$ cat config.mk
export PLATFORM = ihp-sg13g2
export DESIGN_NAME = alu_selftest_driver
export DESIGN_NICKNAME = d
export VERILOG_FILES = /design/src/rtl/alu_selftest_driver.sv
export SDC_FILE = /design/constraint.sdc
export NUM_CORES = 1
export LEC_CHECK = 0
export BUFFER_PORTS_ARGS = -buffer_cell sg13g2_buf_2
export CORE_ASPECT_RATIO = 1.75
export CORE_MARGIN = 24
export CORE_UTILIZATION = 40
export DETAILED_ROUTE_END_ITERATION = 12
export GPL_TIMING_DRIVEN = 0
export PLACE_DENSITY_LB_ADDON = 0.25
export SYNTH_ARGS = -nofsm -noshare
export SYNTH_HDL_FRONTEND = slang
export SYNTH_SLANG_ARGS = --single-unit
$ cat constraint.sdc
create_clock -name clk -period 1.8 [get_ports clk]
set_input_delay 0.09 -clock clk [delete_from_list [all_inputs] [get_ports clk]]
set_output_delay 0.09 -clock clk [all_outputs]
set_load 0.05 [all_outputs]
$ cat src/rtl/alu_selftest_driver.sv
// Built-in self test initiator for the small ALU: sweeps every {opcode, b, a} vector once,
// checks each result against a golden model and reports error count, first failing index and pass.
module alu_selftest_driver #(
  parameter int WIDTH   = 4,
  parameter int LATENCY = 1,
  parameter int ERRW    = 8
) (
  input  logic                 clk,
  input  logic                 rst_n,
  input  logic                 start,
  output logic [WIDTH-1:0]     op_a,
  output logic [WIDTH-1:0]     op_b,
  output logic [2:0]           op_code,
  output logic                 alu_ena,
  input  logic [WIDTH-1:0]     alu_res,
  input  logic                 alu_cb,
  input  logic                 alu_par,
  output logic                 busy,
  output logic                 done,
  output logic                 pass,
  output logic [ERRW-1:0]      err_count,
  output logic [2*WIDTH+2:0]   first_fail,
  output logic                 fail_seen,
  output logic [1:0]           dbg_state
);

  localparam int IW  = 2*WIDTH + 3;
  localparam int EW  = WIDTH + 2;
  localparam int PW  = 1 + IW + EW;
  localparam int DCW = 3;

  typedef enum logic [1:0] {IDLE = 2'd0, RUN = 2'd1, DRAIN = 2'd2, DONE = 2'd3} state_t;

  state_t          state_q, state_d;
  logic [IW-1:0]   idx_q, idx_d;
  logic [DCW-1:0]  drain_q, drain_d;
  logic            cb_g_q, cb_g_d;
  logic            par_g_q, par_g_d;
  logic [ERRW-1:0] err_q, err_d;
  logic [IW-1:0]   ff_q, ff_d;
  logic            fs_q, fs_d;
  logic [PW-1:0]   pipe_q [LATENCY];
  logic [PW-1:0]   pipe_d [LATENCY];

  logic            accept;
  logic            issue;
  logic [WIDTH-1:0] va, vb, g_res;
  logic [2:0]      vop;
  logic            g_cb;
  logic [EW-1:0]   exp_now;
  logic            due;
  logic [IW-1:0]   due_idx;
  logic [EW-1:0]   due_exp;
  logic            mism;

  assign accept = start && (state_q == IDLE || state_q == DONE);
  assign issue  = (state_q == RUN);
  assign va     = idx_q[WIDTH-1:0];
  assign vb     = idx_q[2*WIDTH-1:WIDTH];
  assign vop    = idx_q[IW-1:2*WIDTH];

  // Golden ALU: carry is sticky across logic ops, parity reports the previous vector's result.
  always_comb begin
    g_res = '0;
    g_cb  = cb_g_q;
    case (vop)
      3'd0: {g_cb, g_res} = {1'b0, va} + {1'b0, vb};
      3'd1: {g_cb, g_res} = {1'b0, va} - {1'b0, vb};
      3'd2: g_res = va & vb;
      3'd3: g_res = va | vb;
      3'd4: g_res = va ^ vb;
      3'd5: g_res = ~(va | vb);
      3'd6: g_res = ~va;
      default: g_res = vb;
    endcase
    exp_now = {g_res, g_cb, par_g_q};
  end

  assign due     = pipe_q[LATENCY-1][PW-1];
  assign due_idx = pipe_q[LATENCY-1][PW-2:EW];
  assign due_exp = pipe_q[LATENCY-1][EW-1:0];
  assign mism    = due && ({alu_res, alu_cb, alu_par} != due_exp);

  // Next-state process
  always_comb begin
    state_d = state_q;
    idx_d   = idx_q;
    drain_d = drain_q;
    case (state_q)
      IDLE, DONE: begin
        if (start) begin
          state_d = RUN;
          idx_d   = '0;
        end
      end
      RUN: begin
        if (idx_q == {IW{1'b1}}) begin
          state_d = DRAIN;
          drain_d = '0;
        end else begin
          idx_d = idx_q + 1'b1;
        end
      end
      default: begin
        if (drain_q == DCW'(LATENCY - 1)) state_d = DONE;
        else drain_d = drain_q + 1'b1;
      end
    endcase
  end

  // Checker datapath: golden state, expectation delay line, error bookkeeping.
  always_comb begin
    cb_g_d  = cb_g_q;
    par_g_d = par_g_q;
    err_d   = err_q;
    ff_d    = ff_q;
    fs_d    = fs_q;
    pipe_d[0] = {issue, idx_q, exp_now};
    for (int i = 1; i < LATENCY; i++) pipe_d[i] = pipe_q[i-1];
    if (issue) begin
      cb_g_d  = g_cb;
      par_g_d = ^g_res;
    end
    if (mism) begin
      if (err_q != {ERRW{1'b1}}) err_d = err_q + 1'b1;
      if (!fs_q) begin
        ff_d = due_idx;
        fs_d = 1'b1;
      end
    end
    if (accept) begin
      cb_g_d  = 1'b0;
      par_g_d = 1'b0;
      err_d   = '0;
      ff_d    = '0;
      fs_d    = 1'b0;
      for (int i = 0; i < LATENCY; i++) pipe_d[i] = '0;
    end
  end

  always_ff @(posedge clk or negedge rst_n) begin
    if (!rst_n) begin
      state_q <= IDLE;
      idx_q   <= '0;
      drain_q <= '0;
      cb_g_q  <= 1'b0;
      par_g_q <= 1'b0;
      err_q   <= '0;
      ff_q    <= '0;
      fs_q    <= 1'b0;
      for (int i = 0; i < LATENCY; i++) pipe_q[i] <= '0;
    end else begin
      state_q <= state_d;
      idx_q   <= idx_d;
      drain_q <= drain_d;
      cb_g_q  <= cb_g_d;
      par_g_q <= par_g_d;
      err_q   <= err_d;
      ff_q    <= ff_d;
      fs_q    <= fs_d;
      for (int i = 0; i < LATENCY; i++) pipe_q[i] <= pipe_d[i];
    end
  end

  // Output process
  always_comb begin
    op_a       = issue ? va  : '0;
    op_b       = issue ? vb  : '0;
    op_code    = issue ? vop : '0;
    alu_ena    = (state_q == RUN) || (state_q == DRAIN);
    busy       = alu_ena;
    done       = (state_q == DONE);
    pass       = done && (err_q == '0);
    err_count  = err_q;
    first_fail = ff_q;
    fail_seen  = fs_q;
    dbg_state  = state_q;
  end

endmodule

; Yosys cells after proc, flatten, opt, wreduce, memory -nomap -nowiden
; Cells that the tools add are included.
; Widths: inputs -> output; s select.
[word_totals]
reg_bits = 56
latch_bits = 0
ramBits = 0
rom_bits = 0
inputBits = 9
output_inout_bits = 37
wordCells = 86
n_memories = 0
[classes]
add_sub_neg = 5
multipliers = 0
div = 0
order_cmp = 0
n_eq_ne = 17
shifts = 0
mux = 28
bitwise_logic = 6
reduce_logical = 21
[ops]
columns = operator, n
row1 = $mux 11, 5
row2 = $pmux 4 s7, 1
row3 = $mux 8, 3
row4 = $pmux 11 s2, 1
row5 = $mux 18, 1
row6 = $add 11x1->11 const B, 1
row7 = $eq 11x11->1 const B, 1
row8 = $eq 3x3->1 const B, 3
row9 = $mux 3, 3
row10 = $reduce_and 3->1, 3
row11 = $add 8x1->8 const B, 1
row12 = $logic_not 8->1, 1
row13 = $mux 4, 2
row14 = $ne 8x8->1 const B, 1
row15 = $not 4->4, 2
row16 = $reduce_bool 2->1, 4
row17 = $eq 3x2->1 const B, 2
row18 = $logic_not 3->1, 2
row19 = $mux 1, 6
row20 = $mux 2, 3
row21 = $ne 2x2->1 const B, 3
row22 = $ne 6x6->1, 1
row23 = $pmux 3 s2, 1
row24 = $add 4x4->5, 1
row25 = 19 further kinds, 25

; Logic depth before layout (Yosys ltp)
; Gate-level depths: netlist of run 1.
[depth]
depth_word = 6
ltp_mapped = 10
mapped_depth_nobuf = 9

; Worst setup path before layout of run 1
; OpenSTA, ideal clock, no wires.
[synth_timing]
path_kind = register -> register
start = register state_q[1], in the netlist dbg_state[1]
end = register idx_q[6]
setup_ps = 122
t_arrival_ps = 1263
required_time_ps = 1678
setup_slack_ps = 415
stages_incl_launch_ff = 10
n_path_buf = 1
synth_period_minus_slack_ps = 1385
cell_sequence = dfrbpq_1 inv_1 nand2_2 nand3_1 buf_1 a21oi_1 and2_1 nand3_1 xor2_1 nor2_1
[synth_via]
elab_chain_cells = 4
word_cells_on_any_way = 9
classes_between = eq/ne: 4 / mux: 1 / reduce/logical: 4
[synth_rtl]
columns = element, line_no
row1 = "start, declared", 34  ; state_t state_q, state_d;
row2 = "start signal, assigned", 153  ; state_q <= state_d;
row3 = $eq 2x2->1 or $logic_not 2->1 (tied branches), 89  ; case (state_q)
row4 = $reduce_or 2->1, 89
row5 = $ne 2x2->1 (no line) or $reduce_bool 2->1 (tied branches), n/a
row6 = $reduce_and 3->1 (no line), n/a
row7 = "end signal, assigned", 154  ; idx_q <= idx_d;
row8 = "end, declared", 35  ; logic [IW-1:0] idx_q, idx_d;
; Several ways; a longest one is shown, not always the timed one.
; A chain may end at the register's enable or synchronous reset.

; Worst setup path in the final report of run 1
[layout_timing]
start = register idx_q[8]
end = register par_g_q
[layout_via]
elab_chain_cells = 5
word_cells_on_any_way = 11
classes_between = eq/ne: 6 / mux: 3 / reduce/logical: 2
[layout_rtl]
columns = element, line_no
row1 = "$eq 3x3->1, or another cell as far along", 66  ; case (vop)
row2 = $pmux 4 s7 *, 66
row3 = $reduce_xor 4->1 *, 122  ; par_g_d = ^g_res;
row4 = $mux 1 *, 120  ; if (issue) begin
row5 = $mux 1 *, 131  ; if (accept) begin
row6 = "end signal, assigned", 157  ; par_g_q <= par_g_d;
row7 = "end, declared", 38  ; logic par_g_q, par_g_d;
; Mark *: on every way between the ends. The rest lies on a longest branch, timed or not. The select of a mux whose other input is x is not followed.

==> results of run 1 <==
power by group through the flow:
stage	sequential, mW	combinational [mW]	clock (mW)
3_3_place_gp	2.00	1.11	0
3_5_place_dp	2.00	1.19	0
5_1_grt	2.00	1.30	0.726
4_1_cts	1.99	1.20	0.683
2_1_floorplan	2.10	0.710	0
6_report	1.99	1.18	0.666
repair_timing:
action	CTS	global route
resized for setup	0	2
setup buffers	0	1
setup endpoints to repair	0	1
flip-flops by register name (all words and copies together), names as in the netlist:
| name | cells |
|---|---|
| pipe_q | 18 |
| first_fail | 11 |
| idx_q | 11 |
| err_count | 8 |
| drain_q | 3 |
| dbg_state | 2 |
| cb_g_q | 1 |
| fail_seen | 1 |
| par_g_q | 1 |
per-layer routing:
metal   wire length [um]  part of all wire  GRT usage  vias to the layer above
Metal5                 3           0.00022          0                        -
Metal4              1540              0.11     0.0153                        2
Metal3              4970              0.36     0.0832                      184
Metal2              7330              0.53      0.190                     1385
Metal1                 -                 -          -                     1521
logic make-up (layout without fill, tap and decap cells):
| kind of cell | Yosys count | in the layout | share of synthesized area |
|---|---|---|---|
| AOI/OAI and AO/OA | 85 | 85 | 0.145 |
| xor gates and xnor gates | 21 | 21 | 0.0516 |
| buffers and inverters | 62 | 150 | 0.0976 |
| DFF | 56 | 56 | 0.464 |
| muxes | 2 | 2 | 0.00614 |
| and+or+nand+nor | 157 | 157 | 0.235 |
synth_stat cells (7+ instances only):
master / count / area share
buf_4: 8 / 0.020
buf_8: 7 / 0.028
buf_1: 11 / 0.014
nand2_1: 19 / 0.023
nor3_1: 8 / 0.012
and2_1: 15 / 0.023
a22oi_1: 19 / 0.035
a21o_1: 7 / 0.015
xnor2_1: 19 / 0.047
nor2_1: 56 / 0.069
inv_1: 30 / 0.028
dfrbpq_1: 56 / 0.46
nand4_1: 7 / 0.013
a21oi_1: 24 / 0.037
o21ai_1: 30 / 0.046
nand3_1: 18 / 0.028
stage by stage:
step,cell area [um2],utilization
2_1_floorplan,5910,-
3_3_place_gp,6320,0.445
3_5_place_dp,6560,0.461
4_1_cts,6770,0.476
5_1_grt,6780,0.477
6_report,6780,0.477
layout make-up:
cell class / instances / area [um2]
sequential: 56 / 2740
timing repair buffer: 79 / 659
multi-input combinational: 265 / 2590
fill: 883 / 7430
inverter: 31 / 171
buffer: 31 / 406
clock buffer: 9 / 212
worst min-delay path by stage:
| stage | startpoint | endpoint | depth (start not counted) |
|---|---|---|---|
| global route | start | dbg_state[1]$_DFFE_PN0P_ | 2 |
| finish | start | dbg_state[1]$_DFFE_PN0P_ | 2 |
| floorplan | start | dbg_state[1]$_DFFE_PN0P_ | 1 |
| global placement | par_g_q$_DFFE_PN0P_ | pipe_q[0]$_DFF_PN0_ | 1 |
| CTS | start | dbg_state[1]$_DFFE_PN0P_ | 2 |
| detailed placement | par_g_q$_DFFE_PN0P_ | pipe_q[0]$_DFF_PN0_ | 1 |
==> metrics.txt, run 1 <==
P_int=2.68 mW; Clock Skew=6.45 ps; via count=3092; antenna violations before repair=0; Crit path buffers/inverters=5; average size of a mapped cell=15.4 um2; Num CTS Buffers=9; die area=29200 um2; final setup fails=0; register area share after synthesis=0.464; RSZ-0062 raised after global routing=no; Synth warnings=1; switching part of the total=0.302; status=complete, no violations; max-fanout violation count=0; Static Leakage=493 nW; Cell variety after synth=32; Arr. time, crit path=1750 ps; CP peak stage delay=210 ps; clock transition at the registers of the reported paths=roughly 30 ps; switching power=approximately 1.2 mW; Die Span X=140 um; pwr dens=566 nW/um2; most frequent cells in the layout=nor2_1 (56), dfrbpq_1 (56), buf_2 (52); gr usage total=0.0682; Worst Max-Slew Pin Slew=272 ps; synthesis-to-layout area growth=14.7%; CP endpoint=par_g_q$_DFFE_PN0P_; Worst Setup SP=idx_q[8]$_DFFE_PN0P_; largest net degree at the start of global routing=9; WHS=83.9 ps; critical path data required time=about 1900 ps; Setup WS post-layout=approximately 110 ps; TritonRoute pass-1 iters=4; # Taps=0; Hold Buf Count CTS=0; drt wl/cell=29.4 um; Inserted Diodes=0; Synth Instances=383; Max rail drop VDD=6.41 mV; RR Endpoint=par_g_q$_DFFE_PN0P_; Largest delay share family, worst path=buffers and inverters; IO Pins=46; drt drc=0; f_max=591 MHz; TritonCTS clock tree=done; H-tree levels=3; vias in the first global route=3054; share of layout cells above drive strength 1=0.176; first-pass GRT wire length=approximately 21 mm; Hold Fails Final Rpt=0; RePlAce Congestion=between 0.5 and 0.6; I/O Buffers=45; synthesized cell area=just under 6000 um2; overall power=3.84 mW; Worst-Skew Late Latency=180 ps; setup total negative slack=0 ps; max-cap violations=0; global route overflow=0; Placed Cells=461; crit-path cells=buf_4 > buf_2 > inv_2 > buf_8 > buf_2 > nand3_1 > o21ai_1 > a21oi_1 > or3_2 > a21oi_1 > nand3b_1; clock power share=0.174; Final Net Count=between 400 and 500; Worst path depth=11; crit path time final=1690 ps; cell row count=41; Max Transition Viols Final=0; fin cells=471; Initial Utilization=0.416; synthesized flop and latch total=56; worst r2r src=idx_q[8]$_DFFE_PN0P_; Root Buffer=buf_8; Antenna Nets Post-Route=0; Setup crit start kind=flop; HPWL after DPL=11.2 mm; Crit Path Max Fanout=8; DIE HEIGHT=209 um; Max-slew headroom=0.891; clk sinks=56; Core Area=14200 um2; Max clock buf depth=2; Syn Nets=392; Flop pwr share=0.518; WL final=about 14 mm; vias per inst=approximately 6.6; final worst-path cycle share=0.940; Setup CP Type=flop to flop; Critical Path Slowest Stage Cell=o21ai_1; HP Class=primary input to flop; r2r setup slk=between 100 and 150 ps; Worst setup EP type=flop; R2R depth=11; starting DRC count in detailed routing=237; worst slack, placed=roughly 53 ps; ys flop type=dfrbpq_1; power share of the combinational group=0.308
Note: power is estimated with default switching activity, not from simulation.
==> run 2: changes to the inputs <==
CORE_ASPECT_RATIO = 1.25   (was 1.75)
==> run 2 against run 1 <==
Compared with the run above: clock power is 33% lower; register-to-register slack better by 80 ps; total power is 5.9% lower; final cell count is 0.64% higher; design area is 0.70% lower; non-clock buffer count is 3 higher; die area is 1.3% lower; critical path type unchanged.
==> metrics.txt, run 2 (same netlist as run 1, synthesis figures left out) <==
Clock Skew=8.25 ps (+1.80 ps); setup total negative slack=0 ps (unchanged); DIE HEIGHT=184 um (-12%); wire length on Metal2=6.94 mm (-5.4%); gr usage total=0.0614 (-0.00680); Worst setup EP type=flop; Largest delay share family, worst path=buffers and inverters; Antenna Nets Post-Route=0 (unchanged); Core Area=14400 um2 (+1.0%); Worst-Skew Late Latency=240 ps (+60 ps); WHS=247 ps (+163 ps); r2r setup slk=190 ps (+80 ps); clk sinks=56 (unchanged); HPWL after DPL=10.2 mm (-8.8%); Crit Path Max Fanout=8 (unchanged); Max rail drop VDD=7.78 mV (+21%); Critical Path Slowest Stage Cell=dfrbpq_1; die area=28800 um2 (-1.3%); max reg flops=18 (unchanged); H-tree levels=3 (unchanged); Die Span X=157 um (+12%); Largest Register=pipe_q; DR WL Metal3=5.26 mm (+5.7%); Final Net Count=485 (+0.62%); status=complete, no violations; starting DRC count in detailed routing=210 (-11%); most frequent cells in the layout=nor2_1 (56), dfrbpq_1 (56), buf_2 (54); antenna violations before repair=0 (unchanged); crit-path cells=inv_1 > nand2_2 > and3_1 > buf_1 > buf_1 > buf_1 > buf_1 > buf_1 > nor2_1; Root Buffer=buf_4; f_max=619 MHz (+4.8%); Static Leakage=505 nW (+2.5%); TritonRoute pass-1 iters=4 (unchanged); Max Transition Viols Final=0 (unchanged); CP dominant cell by count=buf_1; pwr dens=536 nW/um2 (-5.3%); Arr. time, crit path=1730 ps (-20 ps); via count=2977 (-3.7%); max-fanout violation count=0 (unchanged); crit path time final=1610 ps (-76.8 ps); Hold Fails Final Rpt=0 (unchanged); synthesis-to-layout area growth=13.9%; routed wl Metal4=632 um (-59%); overall power=3.61 mW (-5.9%); Worst Max-Slew Pin Slew=263 ps (-9.45 ps); worst r2r src=dbg_state[1]$_DFFE_PN0P_; Inserted Diodes=0 (unchanged); final setup fails=0 (unchanged); largest net degree at the start of global routing=9 (unchanged); drt wl/cell=27.1 um (-7.9%); vias in the first global route=2896 (-5.2%); IO Pins=46 (unchanged); global route overflow=0 (unchanged); Max-slew headroom=0.895 (+0.00377); RePlAce Congestion=0.483 (-6.7%); Num CTS Buffers=9 (unchanged); R2R depth=9 (-2); CP peak stage delay=240 ps (+30 ps); Initial Utilization=0.412 (-0.00415); clock transition at the registers of the reported paths=50 ps (+20 ps); # Taps=0 (unchanged); Setup crit start kind=flop; vias per inst=6.28 (-4.3%); cell row count=35 (-15%); RSZ-0062 raised after global routing=no; WL final=12.8 mm (-7.4%); first-pass GRT wire length=19.9 mm (-6.3%); Setup CP Type=flop to flop; FILL cells=889 (+0.68%); max-cap violations=0 (unchanged); final worst-path cycle share=0.897 (-0.0426); critical path data required time=1920 ps (+60 ps); I/O Buffers=45 (unchanged); RR Endpoint=pipe_q[5]$_DFF_PN0_; HP Class=primary input to asynchronous set/reset pin; Crit path buffers/inverters=6 (+1); share of layout cells above drive strength 1=0.179 (+0.00310); TritonCTS clock tree=done; drt drc=0 (unchanged); Max clock buf depth=2 (unchanged)
## run 2: layer usage
layer | part of all wire | GRT usage | vias up
Metal4 | 0.049 | 0.00110 | 0
Metal3 | 0.41 | 0.0864 | 92
Metal5 | 0 | 0 | -
Metal2 | 0.54 | 0.167 | 1363
Metal1 | - | - | 1522
## run 2: repair_timing
item | 4_1_cts | 5_1_grt
pin swaps | 1 | 1
setup buffers | 1 | 2
cloned | 0 | 0
hold buffers | 0 | 1
gates resized for setup | 0 | 3
hold endpoints to repair | 0 | 1
setup endpoints to repair | 1 | 1
## run 2: final cells by class
type,count,area [um2],area share
Clock buffer,9,131,0.0194
Buffer,31,406,0.0604
Inverter,31,171,0.0253
Sequential cell,56,2740,0.407
Timing Repair Buffer,82,693,0.103
Multi-Input combinational cell,265,2590,0.385
## run 2: power breakdown
part	switching (mW)	internal [mW]
clock network	0.263	0.185
logic	0.781	0.404
registers	0.0759	1.90
## run 2: through the flow
stage	setup slack [ps]	instance area [um2]	cells	utilization
after floorplan	415	5910	383	-
after global placement	329	6320	428	0.440
after global routing	4.35	6730	474	0.469
final	186	6730	474	0.469
after CTS	43.7	6700	471	0.467
after detailed placement	14.4	6560	461	0.457
## run 2: worst register-to-register path: cells and delay by family, from the launching register on
kind / cells / stage delay [ps]
buffers and inverters: 6 / 900
AND/OR/NAND/NOR: 3 / 340
flip-flops: 1 / 240
## run 2: worst max path at each step
| stage | endpoint | start | cells past startpoint | slack [ps] |
|---|---|---|---|---|
| floorplan | idx_q[6]$_DFFE_PN0P_ | dbg_state[1]$_DFFE_PN0P_ | 9 | 420 |
| global placement | par_g_q$_DFFE_PN0P_ | idx_q[4]$_DFFE_PN0P_ | 9 | 330 |
| detailed placement | par_g_q$_DFFE_PN0P_ | idx_q[8]$_DFFE_PN0P_ | 11 | 10 |
| CTS | par_g_q$_DFFE_PN0P_ | idx_q[8]$_DFFE_PN0P_ | 12 | 40 |
| global route | par_g_q$_DFFE_PN0P_ | idx_q[1]$_DFFE_PN0P_ | 10 | 4 |
| finish | pipe_q[5]$_DFF_PN0_ | dbg_state[1]$_DFFE_PN0P_ | 9 | 190 |
==> run 3: changes to the inputs <==
CORE_UTILIZATION = 58   (was 40)
==> run 3 against run 2 <==
Compared with the run above: count of clock-buffer cells in the layout unchanged; highest routed layer unchanged; critical endpoint is now par_g_q$_DFFE_PN0P_; register-to-register slack got worse by 50 ps; die area decreased by 23%; global-route usage increased by 1.7 points; non-clock buffer count decreased by 2.
==> metrics.txt, run 3 (same netlist as run 1, synthesis figures left out) <==
status=complete, no violations; max-fanout violation count=0 (unchanged); Max Transition Viols Final=0 (unchanged); r2r setup slk=140 ps (-50 ps); final setup fails=0 (unchanged); Worst Max-Slew Pin Slew=250 ps (-12.9 ps); Static Leakage=236 nW (-53%); Arr. time, crit path=1780 ps (+50 ps); routed wl Metal4=1.30 mm (+110%); Inserted Diodes=0 (unchanged); synthesis-to-layout area growth=13.5%; via count=3078 (+3.4%); overall power=3.60 mW (-0.31%); share of layout cells above drive strength 1=0.176 (-0.00348); Setup CP Type=flop to flop; HPWL after DPL=10.1 mm (-0.72%); HP Class=primary input to flop; DP Area=6560 um2 (unchanged); Hold Fails Final Rpt=0 (unchanged); Die Span X=138 um (-12%); drt wl/cell=26.5 um (-2.2%); Max clock buf depth=2 (unchanged); DIE HEIGHT=161 um (-13%); Placed Cells=461 (unchanged); Initial Utilization=0.597 (+0.186); die area=22200 um2 (-23%); H-tree levels=3 (unchanged); Max-slew headroom=0.900 (+0.00513); Num CTS Buffers=9 (unchanged); setup total negative slack=0 ps (unchanged); Post-Layout Inst Area=6710 um2 (-0.40%); Core Area=9890 um2 (-31%); max reg flops=18 (unchanged); I/O Buffers=45 (unchanged); Clock Skew=12.5 ps (+4.22 ps); antenna violations before repair=0 (unchanged); hold path depth=2; Root Buffer=buf_4; WL final=12.5 mm (-2.6%); wire length on Metal2=6.39 mm (-7.9%); RSZ-0062 raised after global routing=no; vias per inst=6.52 (+3.8%); R2R depth=10 (+1); Crit Path Max Fanout=8 (unchanged); Antenna Nets Post-Route=0 (unchanged); fin util=0.678 (+0.209); drt drc=0 (unchanged); Setup WS post-layout=136 ps (-49.4 ps); pwr dens=536 nW/um2 (about the same); clk sinks=56 (unchanged); hold path start=start; critical path data required time=1910 ps (about the same); TritonRoute pass-1 iters=4 (unchanged); DR WL Metal3=4.80 mm (-8.7%); RR Endpoint=par_g_q$_DFFE_PN0P_; worst slack, placed=108 ps (+93.2 ps); gr usage total=0.0781 (+0.0167); cell row count=29 (-17%); final worst-path cycle share=0.924 (+0.0274); IO Pins=46 (unchanged); Final Net Count=483 (-0.41%); starting DRC count in detailed routing=235 (+12%); global route overflow=0 (unchanged); crit path time final=1660 ps (+49.4 ps); WHS=34.5 ps (-213 ps); hold-critical path endpoint=dbg_state[1]$_DFFE_PN0P_; clock transition at the registers of the reported paths=60 ps (about the same); Worst-Skew Late Latency=230 ps (about the same); fin cells=472 (-0.42%); TritonCTS clock tree=done; first-pass GRT wire length=19.8 mm (-0.83%); largest net degree at the start of global routing=9 (unchanged); vias in the first global route=2979 (+2.9%); RePlAce Congestion=0.500 (+3.6%); max-cap violations=0 (unchanged); most frequent cells in the layout=nor2_1 (56), dfrbpq_1 (56), buf_2 (52); Largest Register=pipe_q; worst r2r src=idx_q[0]$_DFFE_PN0P_; # Taps=0 (unchanged); Hold Buf Count CTS=0 (unchanged); Setup crit start kind=flop; Max rail drop VDD=6.20 mV (-20%); f_max=601 MHz (-3.0%); Worst setup EP type=flop
run 3: cell count changes in the layout (fill, tap and decap cells not counted):
cell and change:
buf_2 -2, buf_1 +1, dlygate4sd3_1 -1
run 3: routing by layer:
metal,track usage,part of all wire
Metal2,0.215,0.51
Metal4,0.00809,0.10
Metal3,0.104,0.38
Metal5,0,0
run 3: area by class of cell:
| class | instances | area, um2 |
|---|---|---|
| clock buffers | 9 | 131 |
| flip-flops and latches | 56 | 2740 |
| repair buffers | 80 | 666 |
| fillers | 489 | 3190 |
| multi-input cells | 265 | 2590 |
| plain buffers | 31 | 406 |
| inverters | 31 | 171 |
run 3: critical path, cell delays in order, from the launching register on:
cell	delay, ps
dfrbpq_1	250
buf_8	100
buf_1	150
a21o_1	140
a22oi_1	150
o21ai_1	130
a21o_1	130
and4_1	200
or3_2	120
nand4_1	110
nand3b_1	60
run 3: what timing repair did:
item,in CTS,in global routing
setup endpoints to repair,0,4
setup buffers,0,2
resized for setup,0,2
run 3: worst max-delay path by stage:
stage / startpoint / to / slack (ps)
6_report: idx_q[0]$_DFFE_PN0P_ / par_g_q$_DFFE_PN0P_ / 140
4_1_cts: idx_q[4]$_DFFE_PN0P_ / drain_q[1]$_DFFE_PN0P_ / 80
5_1_grt: idx_q[8]$_DFFE_PN0P_ / par_g_q$_DFFE_PN0P_ / 1
3_5_place_dp: idx_q[4]$_DFFE_PN0P_ / drain_q[1]$_DFFE_PN0P_ / 110
2_1_floorplan: dbg_state[1]$_DFFE_PN0P_ / idx_q[6]$_DFFE_PN0P_ / 420
3_3_place_gp: idx_q[4]$_DFFE_PN0P_ / drain_q[1]$_DFFE_PN0P_ / 350
run 3: report_power, final:
group / switching, mW / total [mW] / internal [mW]
Combinational: 0.788 / 1.19 / 0.401
Clock: 0.250 / 0.435 / 0.185
Sequential: 0.0742 / 1.97 / 1.90
